<file path="src/rtl/mode_select_pkg.sv">
// Shared definitions for the user-mode selector: FSM state encoding and the guest mode value.
package mode_select_pkg;

   localparam int STATE_W = 2;

   typedef enum logic [STATE_W-1:0] {
      S_INIT   = 2'd0,
      S_IDLE   = 2'd1,
      S_DEB    = 2'd2,
      S_COMMIT = 2'd3
   } state_e;

   localparam int MODE_GUEST = 0;

endpackage

</file>
<file path="src/rtl/mode_sync.sv">
// Two-flop synchroniser for asynchronous board inputs; intentionally never reset.
module mode_sync #(
   parameter int W = 1
) (
   input  logic         clk,
   input  logic [W-1:0] d,
   output logic [W-1:0] q
);

   logic [W-1:0] meta_q;
   logic [W-1:0] sync_q;

   always_ff @(posedge clk) begin
      meta_q <= d;
      sync_q <= meta_q;
   end

   assign q = sync_q;

endmodule

</file>
<file path="src/rtl/mode_select.sv">
// User-mode selector: captures the switch mode during reset and, when MODE_SELECT_RESELECT_EN
// is defined, re-captures it at runtime on a debounced reselect with a req/ack handshake.
module mode_select
   import mode_select_pkg::*;
#(
   parameter int MODE_W     = 2,
   parameter int DEB_CYCLES = 4,
   parameter int ACK_TO     = 16
) (
   input  logic              clk,
   input  logic              rst,
   input  logic [MODE_W-1:0] toggle,
   input  logic              reselect,
   input  logic              mode_ack,
   output logic [MODE_W-1:0] mode,
   output logic              flag,
   output logic              mode_valid,
   output logic              mode_req,
   output logic              ack_err
);

   logic [MODE_W-1:0] tog_s;
   logic              sel_s;

   mode_sync #(.W(MODE_W)) u_tog_sync (.clk(clk), .d(toggle),   .q(tog_s));
   mode_sync #(.W(1))      u_sel_sync (.clk(clk), .d(reselect), .q(sel_s));

   state_e            state_q, state_d;
   logic [MODE_W-1:0] mode_q,  mode_d;
   logic              flag_q,  flag_d;
   logic              valid_q, valid_d;

`ifdef MODE_SELECT_RESELECT_EN

   localparam int DEB_W = $clog2(DEB_CYCLES + 1);
   localparam int TO_W  = $clog2(ACK_TO + 1);
   localparam logic [DEB_W-1:0] DEB_LAST = DEB_W'(DEB_CYCLES - 1);
   localparam logic [TO_W-1:0]  TO_LAST  = TO_W'(ACK_TO - 1);

   logic              req_q,      req_d;
   logic              err_q,      err_d;
   logic [DEB_W-1:0]  cnt_q,      cnt_d;
   logic [TO_W-1:0]   tcnt_q,     tcnt_d;
   logic [MODE_W-1:0] cand_q,     cand_d;
   logic              sel_prev_q, sel_prev_d;
   logic              rise_q,     rise_d;

   always_comb begin
      state_d    = state_q;
      mode_d     = mode_q;
      valid_d    = valid_q;
      req_d      = req_q;
      err_d      = err_q;
      cnt_d      = cnt_q;
      tcnt_d     = tcnt_q;
      cand_d     = cand_q;
      sel_prev_d = sel_s;
      // registered edge pulse puts S_DEB entry three edges after the pin is first sampled
      rise_d     = sel_s & ~sel_prev_q;

      if (!rst) begin
         state_d = S_INIT;
         mode_d  = toggle;
         valid_d = 1'b0;
         req_d   = 1'b0;
         err_d   = 1'b0;
         cnt_d   = '0;
         tcnt_d  = '0;
         rise_d  = 1'b0;
      end else begin
         case (state_q)
            S_INIT: begin
               valid_d = 1'b1;
               state_d = S_IDLE;
            end
            S_IDLE: begin
               if (rise_q) begin
                  cnt_d   = '0;
                  cand_d  = tog_s;
                  valid_d = 1'b0;
                  state_d = S_DEB;
               end
            end
            S_DEB: begin
               if (tog_s != cand_q) begin
                  cand_d = tog_s;
                  cnt_d  = '0;
               end else if (cnt_q == DEB_LAST) begin
                  if (cand_q == mode_q) begin
                     valid_d = 1'b1;
                     state_d = S_IDLE;
                  end else begin
                     mode_d  = cand_q;
                     req_d   = 1'b1;
                     tcnt_d  = '0;
                     state_d = S_COMMIT;
                  end
               end else begin
                  cnt_d = cnt_q + DEB_W'(1);
               end
            end
            S_COMMIT: begin
               if (mode_ack || (tcnt_q == TO_LAST)) begin
                  req_d   = 1'b0;
                  valid_d = 1'b1;
                  state_d = S_IDLE;
                  if (!mode_ack) err_d = 1'b1;
               end else begin
                  tcnt_d = tcnt_q + TO_W'(1);
               end
            end
            default: state_d = S_INIT;
         endcase
      end

      flag_d = (mode_d != MODE_W'(MODE_GUEST));
   end

   always_ff @(posedge clk) begin
      state_q    <= state_d;
      mode_q     <= mode_d;
      flag_q     <= flag_d;
      valid_q    <= valid_d;
      req_q      <= req_d;
      err_q      <= err_d;
      cnt_q      <= cnt_d;
      tcnt_q     <= tcnt_d;
      cand_q     <= cand_d;
      sel_prev_q <= sel_prev_d;
      rise_q     <= rise_d;
   end

   assign mode_req = req_q;
   assign ack_err  = err_q;

`else

   // legacy build: runtime reselect inputs and tuning parameters have no effect
   logic unused_inputs;
   assign unused_inputs = ^{tog_s, sel_s, mode_ack, 32'(DEB_CYCLES), 32'(ACK_TO)};

   always_comb begin
      state_d = state_q;
      mode_d  = mode_q;
      valid_d = valid_q;

      if (!rst) begin
         state_d = S_INIT;
         mode_d  = toggle;
         valid_d = 1'b0;
      end else begin
         case (state_q)
            S_INIT: begin
               valid_d = 1'b1;
               state_d = S_IDLE;
            end
            S_IDLE:  state_d = S_IDLE;
            default: state_d = S_INIT;
         endcase
      end

      flag_d = (mode_d != MODE_W'(MODE_GUEST));
   end

   always_ff @(posedge clk) begin
      state_q <= state_d;
      mode_q  <= mode_d;
      flag_q  <= flag_d;
      valid_q <= valid_d;
   end

   assign mode_req = 1'b0;
   assign ack_err  = 1'b0;

`endif

   assign mode       = mode_q;
   assign flag       = flag_q;
   assign mode_valid = valid_q;

endmodule

</file>
<file path="config.mk">
export PLATFORM = asap7
export DESIGN_NAME = mode_select
export DESIGN_NICKNAME = d
export VERILOG_FILES = /design/src/rtl/mode_select_pkg.sv /design/src/rtl/mode_sync.sv /design/src/rtl/mode_select.sv
export SDC_FILE = /design/constraint.sdc
export NUM_CORES = 1
export LEC_CHECK = 0
export ABC_AREA = 1
export ABC_CLOCK_PERIOD_IN_PS = 150
export BUFFER_PORTS_ARGS = -buffer_cell BUFx4_ASAP7_75t_R
export CORE_AREA = 1 1 5.1 5.3
export CORNER = TC
export CTS_CLUSTER_DIAMETER = 30
export DETAILED_ROUTE_END_ITERATION = 10
export DIE_AREA = 0 0 6.1 6.3
export HOLD_SLACK_MARGIN = 10.0
export SYNTH_ARGS = -nofsm -noshare
export SYNTH_HDL_FRONTEND = slang
export SYNTH_HIERARCHICAL = 1
export SYNTH_MINIMUM_KEEP_SIZE = 0
export SYNTH_SLANG_ARGS = --single-unit
</file>
<file path="constraint.sdc">
# times in ps, capacitances in fF
create_clock -name clk -period 150 [get_ports clk]
set_input_delay 22.5 -clock clk [delete_from_list [all_inputs] [get_ports clk]]
set_output_delay 22.5 -clock clk [all_outputs]
set_load 0.5 [all_outputs]
</file>
==> impl_metrics.tcl, run 1 <==
set metrics [dict create \
    timing_worst_slew_pin_value_ps 37.1 \
    drcViolationCount 0 \
    run_status "complete, no violations" \
    syn_inst 20 \
    fin_setup_tns_ps 0 \
    drt-pass1-iter-count 1 \
    critPathMaxStageDelay_ps 53 \
    total_wirelength_of_the_detailed_routed_design_microns 37 \
    fp.coreArea_sq_um 16.4 \
    fin_skew_ps 1.36 \
    layout.cells.non_filler 63 \
    cp.arrival_ps 123 \
    timing.critical_path.cells "INVx2, BUFx4" \
    io_buffer_count 7 \
    synthesis.area_sq_um 2.61 \
    yosysWarningCount 32 \
    slowest_stage "DFFHQNx1_ASAP7_75t_R" \
    cts_sinks 5 \
    first_iter_violations 0 \
    initial_utilization 0.159 \
    ff_latch_area_sq_um 1.46 \
    critical_path.endpoint_type "primary output" \
    final_min_period_over_clock_period 0.968 \
    worst_skew_pair.late_latency_ps 36 \
    ys_types 9 \
    synthesis.area_per_instance_sq_um 0.131 \
    final-setup-viol-count 0 \
    die_y_microns 6.30 \
    tritoncts_clock_tree "built" \
    reg2reg_to "flag" \
    slew_headroom 0.884 \
    syn2layout_area_growth_pct 78.8 \
    drt-wirelength-per-cell_microns 0.587 \
    grt_start_max_net_pins 7 \
    critical_path.reg2reg.startpoint "mode[0]" \
    detailed_place_hpwl_microns 32.3 \
    fill_cells 88 \
    grt_util_all_layers 0.0171 \
    hold_path_class "input port to flop" \
    root_buffer "BUFx2_ASAP7_75t_R" \
    num-nets-final 40 \
    dp.cells 56 \
    whs_path_depth 3 \
    final_critical_delay_including_setup_and_external_delays_ps 145 \
    number_of_top_level_design_ports 12 \
    largest_delay_share_family_worst_path "flip-flops" \
    die-area_sq_um 38.4 \
    cts_made_buffers 3 \
    grt_overflow 0 \
    cts.path.max_buffers 2 \
    grt_first_pass_wirelength_microns 70 \
    worst_ir_drop_vdd_mv 5.14 \
    route.vias.total 175 \
    start_kind "flop" \
    multi_input_area_sq_um 0.656 \
    required_ps 128 \
    row_count 15 \
    place_congestion 0.457 \
    insertedDiodeCount 0 \
    seq_area_frac_synth 0.559 \
    worstSetupPathType "flop to primary output" \
    ys_seq_elements 5 \
    timing_max_transition_violations_final 0 \
    min_to "mode[1]" \
    critPathMaxFanout 2 \
    grt_pass1_vias 179 \
    layout-drive-gt1-share 0.576 \
    die-width_microns 6.10 \
    vias_per_cell 2.78 \
    worst-r2r-cell-count 4 \
    clock_tree.htree_level_count 1 \
    ant_nets 0 \
    number_of_hold_violations_in_the_final_report 0 \
    cts.reportedPaths.clkPinSlew_ps 12 \
    p_leak_uw 0.00342 \
    maxCapViolations 0 \
    p_per_cell_area_mw_per_mm2 22100 \
    worstHoldStart "toggle[1]" \
    reg2reg_setup_slack_ps 17 \
    worst-path-buf-inv 2 \
    fmax_mhz 6890 \
    rsz0062_at_grt "no" \
]
synth_stat cells:
library cell,instances,area [sq um]
DFFHQNx1_ASAP7_75t_R,5,1.46
INVx1_ASAP7_75t_R,3,0.131
INVx2_ASAP7_75t_R,3,0.175
BUFx2_ASAP7_75t_R,2,0.146
NAND2x1_ASAP7_75t_R,2,0.175
OAI21x1_ASAP7_75t_R,2,0.233
NAND2x2_ASAP7_75t_R,1,0.146
OA21x2_ASAP7_75t_R,1,0.102
TIELOx1_ASAP7_75t_R,1,0.0437
how the worst max path moves through the flow:
stage,start,depth (start not counted),slack [ps],end
5_1_grt,mode_valid,2,0.3,mode_valid
2_1_floorplan,mode[0],3,27,flag
4_1_cts,mode[0],2,2,mode[0]
3_5_place_dp,mode[0],3,24,flag
6_report,mode_valid,2,5,mode_valid
3_3_place_gp,mode[0],3,25,flag
layer usage:
layer | vias up | wire [microns] | track usage
M1 | 77 | - | -
M2 | 77 | 11 | 0.0236
M3 | 14 | 13 | 0.0220
M4 | 7 | 9 | 0.0344
M5 | 0 | 3 | 0.00979
M6 | 0 | 0 | 0
M7 | - | 0 | 0
sequential cells by signal, summed over array words and instances, names as in the netlist:
| signal | cells |
|---|---|
| mode_valid | 1 |
| state_q | 1 |
| flag | 1 |
| mode | 2 |
logic make-up (layout without fill, tap and decap cells):
logic type	Yosys count	after routing	share of synthesized area
buffers and inverters	8	20	0.173
flip-flops	5	5	0.559
AO/OA/AOI/OAI	3	3	0.128
AND/OR/NAND/NOR	3	3	0.123
other	1	2	0.0168
worst min-delay path: stages:
cell                 delay [ps]
BUFx4_ASAP7_75t_R            22
OAI21x1_ASAP7_75t_R          17
INVx2_ASAP7_75t_R             6
per-stage QoR:
| stage | hold slack [ps] | cell area (sq um) | total power [uW] | util | setup WS [ps] |
|---|---|---|---|---|---|
| 2_1_floorplan | 11.9 | 2.65 | 51.7 | - | 27.4 |
| 3_3_place_gp | 42.2 | 4.10 | 58.8 | 0.250 | 24.9 |
| 3_5_place_dp | 42.2 | 4.10 | 58.8 | 0.250 | 24.3 |
| 4_1_cts | 19.4 | 4.64 | 104 | 0.283 | 2.29 |
| 5_1_grt | 19.0 | 4.67 | 107 | 0.284 | 0.298 |
| 6_report | 19.2 | 4.67 | 103 | 0.284 | 4.81 |
cell type report:
cell class                      count  share of cell area
Inverter                            6              0.0656
Tie cell                            2              0.0188
Sequential cell                     5               0.312
Clock buffer                        4              0.0625
Multi-Input combinational cell      6               0.141
Tap cell                           30               0.188
Timing Repair Buffer               10               0.212
repair_timing:
| action | CTS | global route |
|---|---|---|
| gates cloned | 0 | 0 |
| setup endpoints to repair | 2 | 2 |
| pin swaps | 0 | 0 |
| gates resized for setup | 0 | 2 |
| endpoints found under the hold margin | 1 | 0 |
| setup buffers | 2 | 0 |
| hold buffers | 1 | 0 |
placed cells by master, fill, tap and decap left out, drive strengths merged:
cell and n:
NAND2 3, TIELO 2, BUF 14, OAI21 2, DFFHQN 5, OA21 1
INV 6
power by group:
part / switching (uW) / total, uW / internal (uW)
registers: 1.27 / 43.7 / 42.4
clock network: 16.1 / 42.7 / 26.6
logic: 6.85 / 16.8 / 9.94
No activity file was read; power rests on OpenSTA's default activity.
==> run 2, diff against run 1 <==
Settings changed: PLACE_DENSITY_LB_ADDON from default to 0.2.
==> run 2 against run 1 <==
Worst setup slack got worse by 0.054 ps. Critical path depth is the same. Combinational power about the same. Power shrank 0.47%. Sequential power is essentially flat. Largest power group unchanged. Global-route usage is 0.19 points higher. Sequential cell count is the same. Clock power down 2%. Largest cell class unchanged. Maximum frequency hardly changed.
==> impl_metrics.tcl, run 2 (synthesis gave the netlist of run 1 again) <==
set metrics [dict create \
    finalInstanceArea_sq_um 4.67 \
    root_buffer "BUFx2_ASAP7_75t_R" \
    insertedDiodeCount 0 \
    run_status "complete, no violations" \
    rsz0062_at_grt "no" \
    timing_max_transition_violations_final 0 \
    row_count 15 \
    cts.reportedPaths.clkPinSlew_ps 12 \
    first_iter_violations 0 \
    critPathMaxStageDelay_ps 53 \
    hold_path_class "input port to flop" \
    cts.path.max_buffers 2 \
    grt_overflow 0 \
    die-width_microns 6.10 \
    commonest_cells_after_routing_fill_and_taps_aside "BUFx2_ASAP7_75t_R, DFFHQNx1_ASAP7_75t_R, BUFx4_ASAP7_75t_R" \
    final_min_period_over_clock_period 0.968 \
    vias_per_cell 2.81 \
    route.vias.total 177 \
    place_congestion 0.457 \
    postLayoutCoreUtil 0.284 \
    total_wirelength_of_the_detailed_routed_design_microns 43 \
    fp.coreArea_sq_um 16.4 \
    critPathMaxFanout 2 \
    worstSetupPathType "flop to primary output" \
    num-nets-final 40 \
    timing.critical_path.cells "INVx2, BUFx4" \
    largest_register_ffs 2 \
    io_buffer_count 7 \
    grt_pass1_vias 208 \
    die_y_microns 6.30 \
    die-area_sq_um 38.4 \
    critical_path.endpoint_type "primary output" \
    syn2layout_area_growth_pct 78.8 \
    required_ps 128 \
    detailed_place_hpwl_microns 36.8 \
    final-setup-viol-count 0 \
    grt_first_pass_wirelength_microns 75 \
    cts_sinks 5 \
    grt_start_max_net_pins 7 \
    number_of_hold_violations_in_the_final_report 0 \
    drt-pass1-iter-count 1 \
    tritoncts_clock_tree "built" \
    p_per_cell_area_mw_per_mm2 22000 \
    p_leak_uw 0.00342 \
    layout.cells.non_filler 63 \
    initial_utilization 0.159 \
    number_of_top_level_design_ports 12 \
    drt-wirelength-per-cell_microns 0.683 \
    fin_setup_tns_ps 0 \
    fmax_mhz 6880 \
    placed_area_sq_um 4.10 \
    slew_headroom 0.883 \
    grt_util_all_layers 0.0190 \
    cts_made_buffers 3 \
    worst_skew_pair.late_latency_ps 35 \
    final_critical_delay_including_setup_and_external_delays_ps 145 \
    maxCapViolations 0 \
    ant_nets 0 \
    fin_skew_ps 1.35 \
    timing_worst_slew_pin_value_ps 37.3 \
    slowest_stage "DFFHQNx1_ASAP7_75t_R" \
    layout-drive-gt1-share 0.576 \
    finalPower_uw 103 \
    cp.arrival_ps 123 \
    start_kind "flop" \
    drcViolationCount 0 \
    clock_tree.htree_level_count 1 \
    dp.cells 56 \
    worst_ir_drop_vdd_mv 2.98 \
]
-- run 2: cell counts in the layout (fill, tap and decap cells not counted) --
Identical to the previous run, type by type.
-- run 2: timing repair --
action | 4_1_cts | 5_1_grt
hold buffers | 1 | 0
setup buffers | 2 | 0
setup endpoints to repair | 2 | 2
endpoints found under the hold margin | 1 | 0
gates resized for setup | 0 | 2
-- run 2: path summary, 6_finish.rpt --
path | from | endpoint | slack [ps] | depth (start not counted)
max reg2reg | mode[0] | flag | 16 | 4
min | toggle[1] | mode[1] | 20 | 3
min reg2reg | state_q[0] | mode_valid | 57 | 1
max | mode_valid | mode_valid | 5 | 2
-- run 2: final cells by class --
cell class                      instances  area, sq um
Timing Repair Buffer                   10        0.991
Sequential cell                         5         1.46
Tie cell                                2       0.0875
Multi-Input combinational cell          6        0.656
Tap cell                               30        0.875
Fill cell                              89         11.7
Inverter                                6        0.306
Clock buffer                            4        0.292
-- run 2: metal layers --
| layer | wire length, microns | part of all wire | global-route usage |
|---|---|---|---|
| M2 | 12 | 0.28 | 0.0225 |
| M3 | 17 | 0.40 | 0.0285 |
| M4 | 2 | 0.047 | 0.00573 |
| M5 | 9 | 0.21 | 0.0403 |
| M6 | 0 | 0 | 0 |
| M7 | 0 | 0 | 0 |
-- run 2: through the flow --
step	hold slack (ps)	setup slack, ps
6_report	20.3	4.75
5_1_grt	19.3	0.444
4_1_cts	20.0	2.94
3_5_place_dp	42.5	23.8
3_3_place_gp	42.1	25.2
2_1_floorplan	11.9	27.4
-- run 2: power by group --
group	switching, uW	leakage, uW	internal [uW]
registers	1.31	0.00114	42.4
clock network	15.4	0.000273	26.6
logic	6.97	0.00201	9.95
total	23.7	0.00342	79.0
-- run 2: critical path: cells and delay by family (launching register included) --
kind / cells / cell delay (ps)
flops: 1 / 53
buf+inv: 2 / 34
==> run 3, diff against run 2 <==
Settings changed: ABC_CLOCK_PERIOD_IN_PS 150 to 180.
Clock period 150 ps to 180 ps, I/O delays scaled along.
==> run 3 against run 2 <==
Count of clock-buffer cells in the layout unchanged. Core utilization is 1.2 points lower. Clock power down 17%. Sequential cell count unchanged. Final cell count shrank 3.2%. Routed wire length shrank 2.3%. Die area unchanged. Hold slack better by 4.5 ps. Via count fell by 4.0%. Worst setup slack gained 21 ps. Critical path depth unchanged. Clock skew barely moved. Largest cell class unchanged. Highest routed layer unchanged.
==> impl_metrics.tcl, run 3 (synthesis gave the netlist of run 1 again) <==
set metrics [dict create \
    run_status "complete, no violations" \
    timing.critical_path.from "mode[1]" \
    critical_path.endpoint_type "primary output" \
    p_per_cell_area_mw_per_mm2 18700 \
    required_ps 153 \
    critPathMaxFanout 2 \
    cts_resized 0 \
    grt_start_max_net_pins 7 \
    post-route-worst-setup-slack_ps 26.1 \
    cts.path.max_buffers 2 \
    vias_per_cell 2.79 \
    drt-pass1-iter-count 1 \
    io_buffer_count 7 \
    maxCapViolations 0 \
    grt_util_all_layers 0.0187 \
    cts.repair_timing.setup_buffer_count 0 \
    cp.arrival_ps 127 \
    start_kind "flop" \
    row_count 15 \
    root_buffer "BUFx2_ASAP7_75t_R" \
    insertedDiodeCount 0 \
    commonest_cells_after_routing_fill_and_taps_aside "BUFx4_ASAP7_75t_R, BUFx2_ASAP7_75t_R, DFFHQNx1_ASAP7_75t_R" \
    timing_worst_slew_pin_value_ps 37.3 \
    worst-r2r-cell-count 3 \
    cts.reportedPaths.clkPinSlew_ps 12 \
    cts.hold.buffers_added 1 \
    rsz0062_at_grt "no" \
    fp.coreArea_sq_um 16.4 \
    initial_utilization 0.159 \
    first_iter_violations 0 \
    route.vias.total 170 \
    total_wirelength_of_the_detailed_routed_design_microns 42 \
    grt_overflow 0 \
    die-area_sq_um 38.4 \
    drcViolationCount 0 \
    grt_first_pass_wirelength_microns 73 \
    ff_latch_area_sq_um 1.46 \
    fin_setup_tns_ps 0 \
    ant_nets 0 \
    number_of_top_level_design_ports 12 \
    worst_ir_drop_vdd_mv 2.46 \
    place_congestion 0.457 \
    timing_max_transition_violations_final 0 \
    critical_path.reg2reg.startpoint "mode[0]" \
    grt_pass1_vias 192 \
    worst_skew_pair.late_latency_ps 35 \
    final-setup-viol-count 0 \
    hold_path_class "input port to flop" \
    final_critical_delay_including_setup_and_external_delays_ps 154 \
    p_leak_uw 0.00317 \
    cts_sinks 5 \
    slew_headroom 0.883 \
    die_y_microns 6.30 \
    pre_cts_worst_setup_slack_ps 49.4 \
    worstSetupPathType "flop to primary output" \
    largest_register_ffs 2 \
    multi_input_area_sq_um 0.656 \
    whs_path_depth 2 \
    syn2layout_area_growth_pct 70.9 \
    number_of_hold_violations_in_the_final_report 0 \
    detailed_place_hpwl_microns 36.8 \
    worstHoldStart "rst" \
    tritoncts_clock_tree "built" \
    final_min_period_over_clock_period 0.855 \
    die-width_microns 6.10 \
    clock_tree.htree_level_count 1 \
    fmax_mhz 6500 \
    layout-drive-gt1-share 0.548 \
    num-nets-final 38 \
    cts_made_buffers 3 \
    fill_cells 87 \
    drt-wirelength-per-cell_microns 0.689 \
    layout.cells.most_common "BUFx4_ASAP7_75t_R" \
    fin_skew_ps 1.35 \
]
-- run 3: final timing paths --
path,slack (ps),to
worst min register to register,57,mode_valid
worst max register to register,59,flag
worst min-delay path,25,state_q[0]
worst max-delay path,26,mode[1]
-- run 3: metal layers --
metal,GRT usage,vias to the layer above,wire [microns]
M2,0.0235,74,12
M4,0.00459,10,2
M3,0.0252,13,16
M6,0,0,0
M5,0.0424,0,10
M7,0,-,0
M1,-,73,-
-- run 3: where the power goes --
part,internal [uW],total (uW),switching (uW)
registers,35.3,36.6,1.28
logic,6.83,11.9,5.08
clock network,22.2,35.0,12.8
total,64.4,83.6,19.2
-- run 3: layout make-up --
cell class                      instances  share of cell area
Clock buffer                            4              0.0654
Inverter                                6              0.0686
Multi-Input combinational cell          6               0.147
Sequential cell                         5               0.327
Tap cell                               30               0.196
Tie cell                                2              0.0196
Timing Repair Buffer                    8               0.176
-- run 3: worst max-delay path, stage by stage (launching register included) --
cell,delay [ps]
DFFHQNx1_ASAP7_75t_R,56
INVx1_ASAP7_75t_R,10
BUFx4_ASAP7_75t_R,25
-- run 3: per-stage QoR --
| stage | cell area [sq um] | total power (uW) | hold slack (ps) | utilization | instances |
|---|---|---|---|---|---|
| after floorplan | 2.65 | 43.1 | 16.4 | - | 21 |
| final | 4.46 | 83.6 | 24.8 | 0.272 | 61 |
| after detailed placement | 4.10 | 49.1 | 47.0 | 0.250 | 56 |
| after global routing | 4.46 | 87.0 | 23.8 | 0.272 | 61 |
| after CTS | 4.46 | 84.6 | 24.5 | 0.272 | 61 |
| after global placement | 4.10 | 48.9 | 46.6 | 0.250 | 56 |
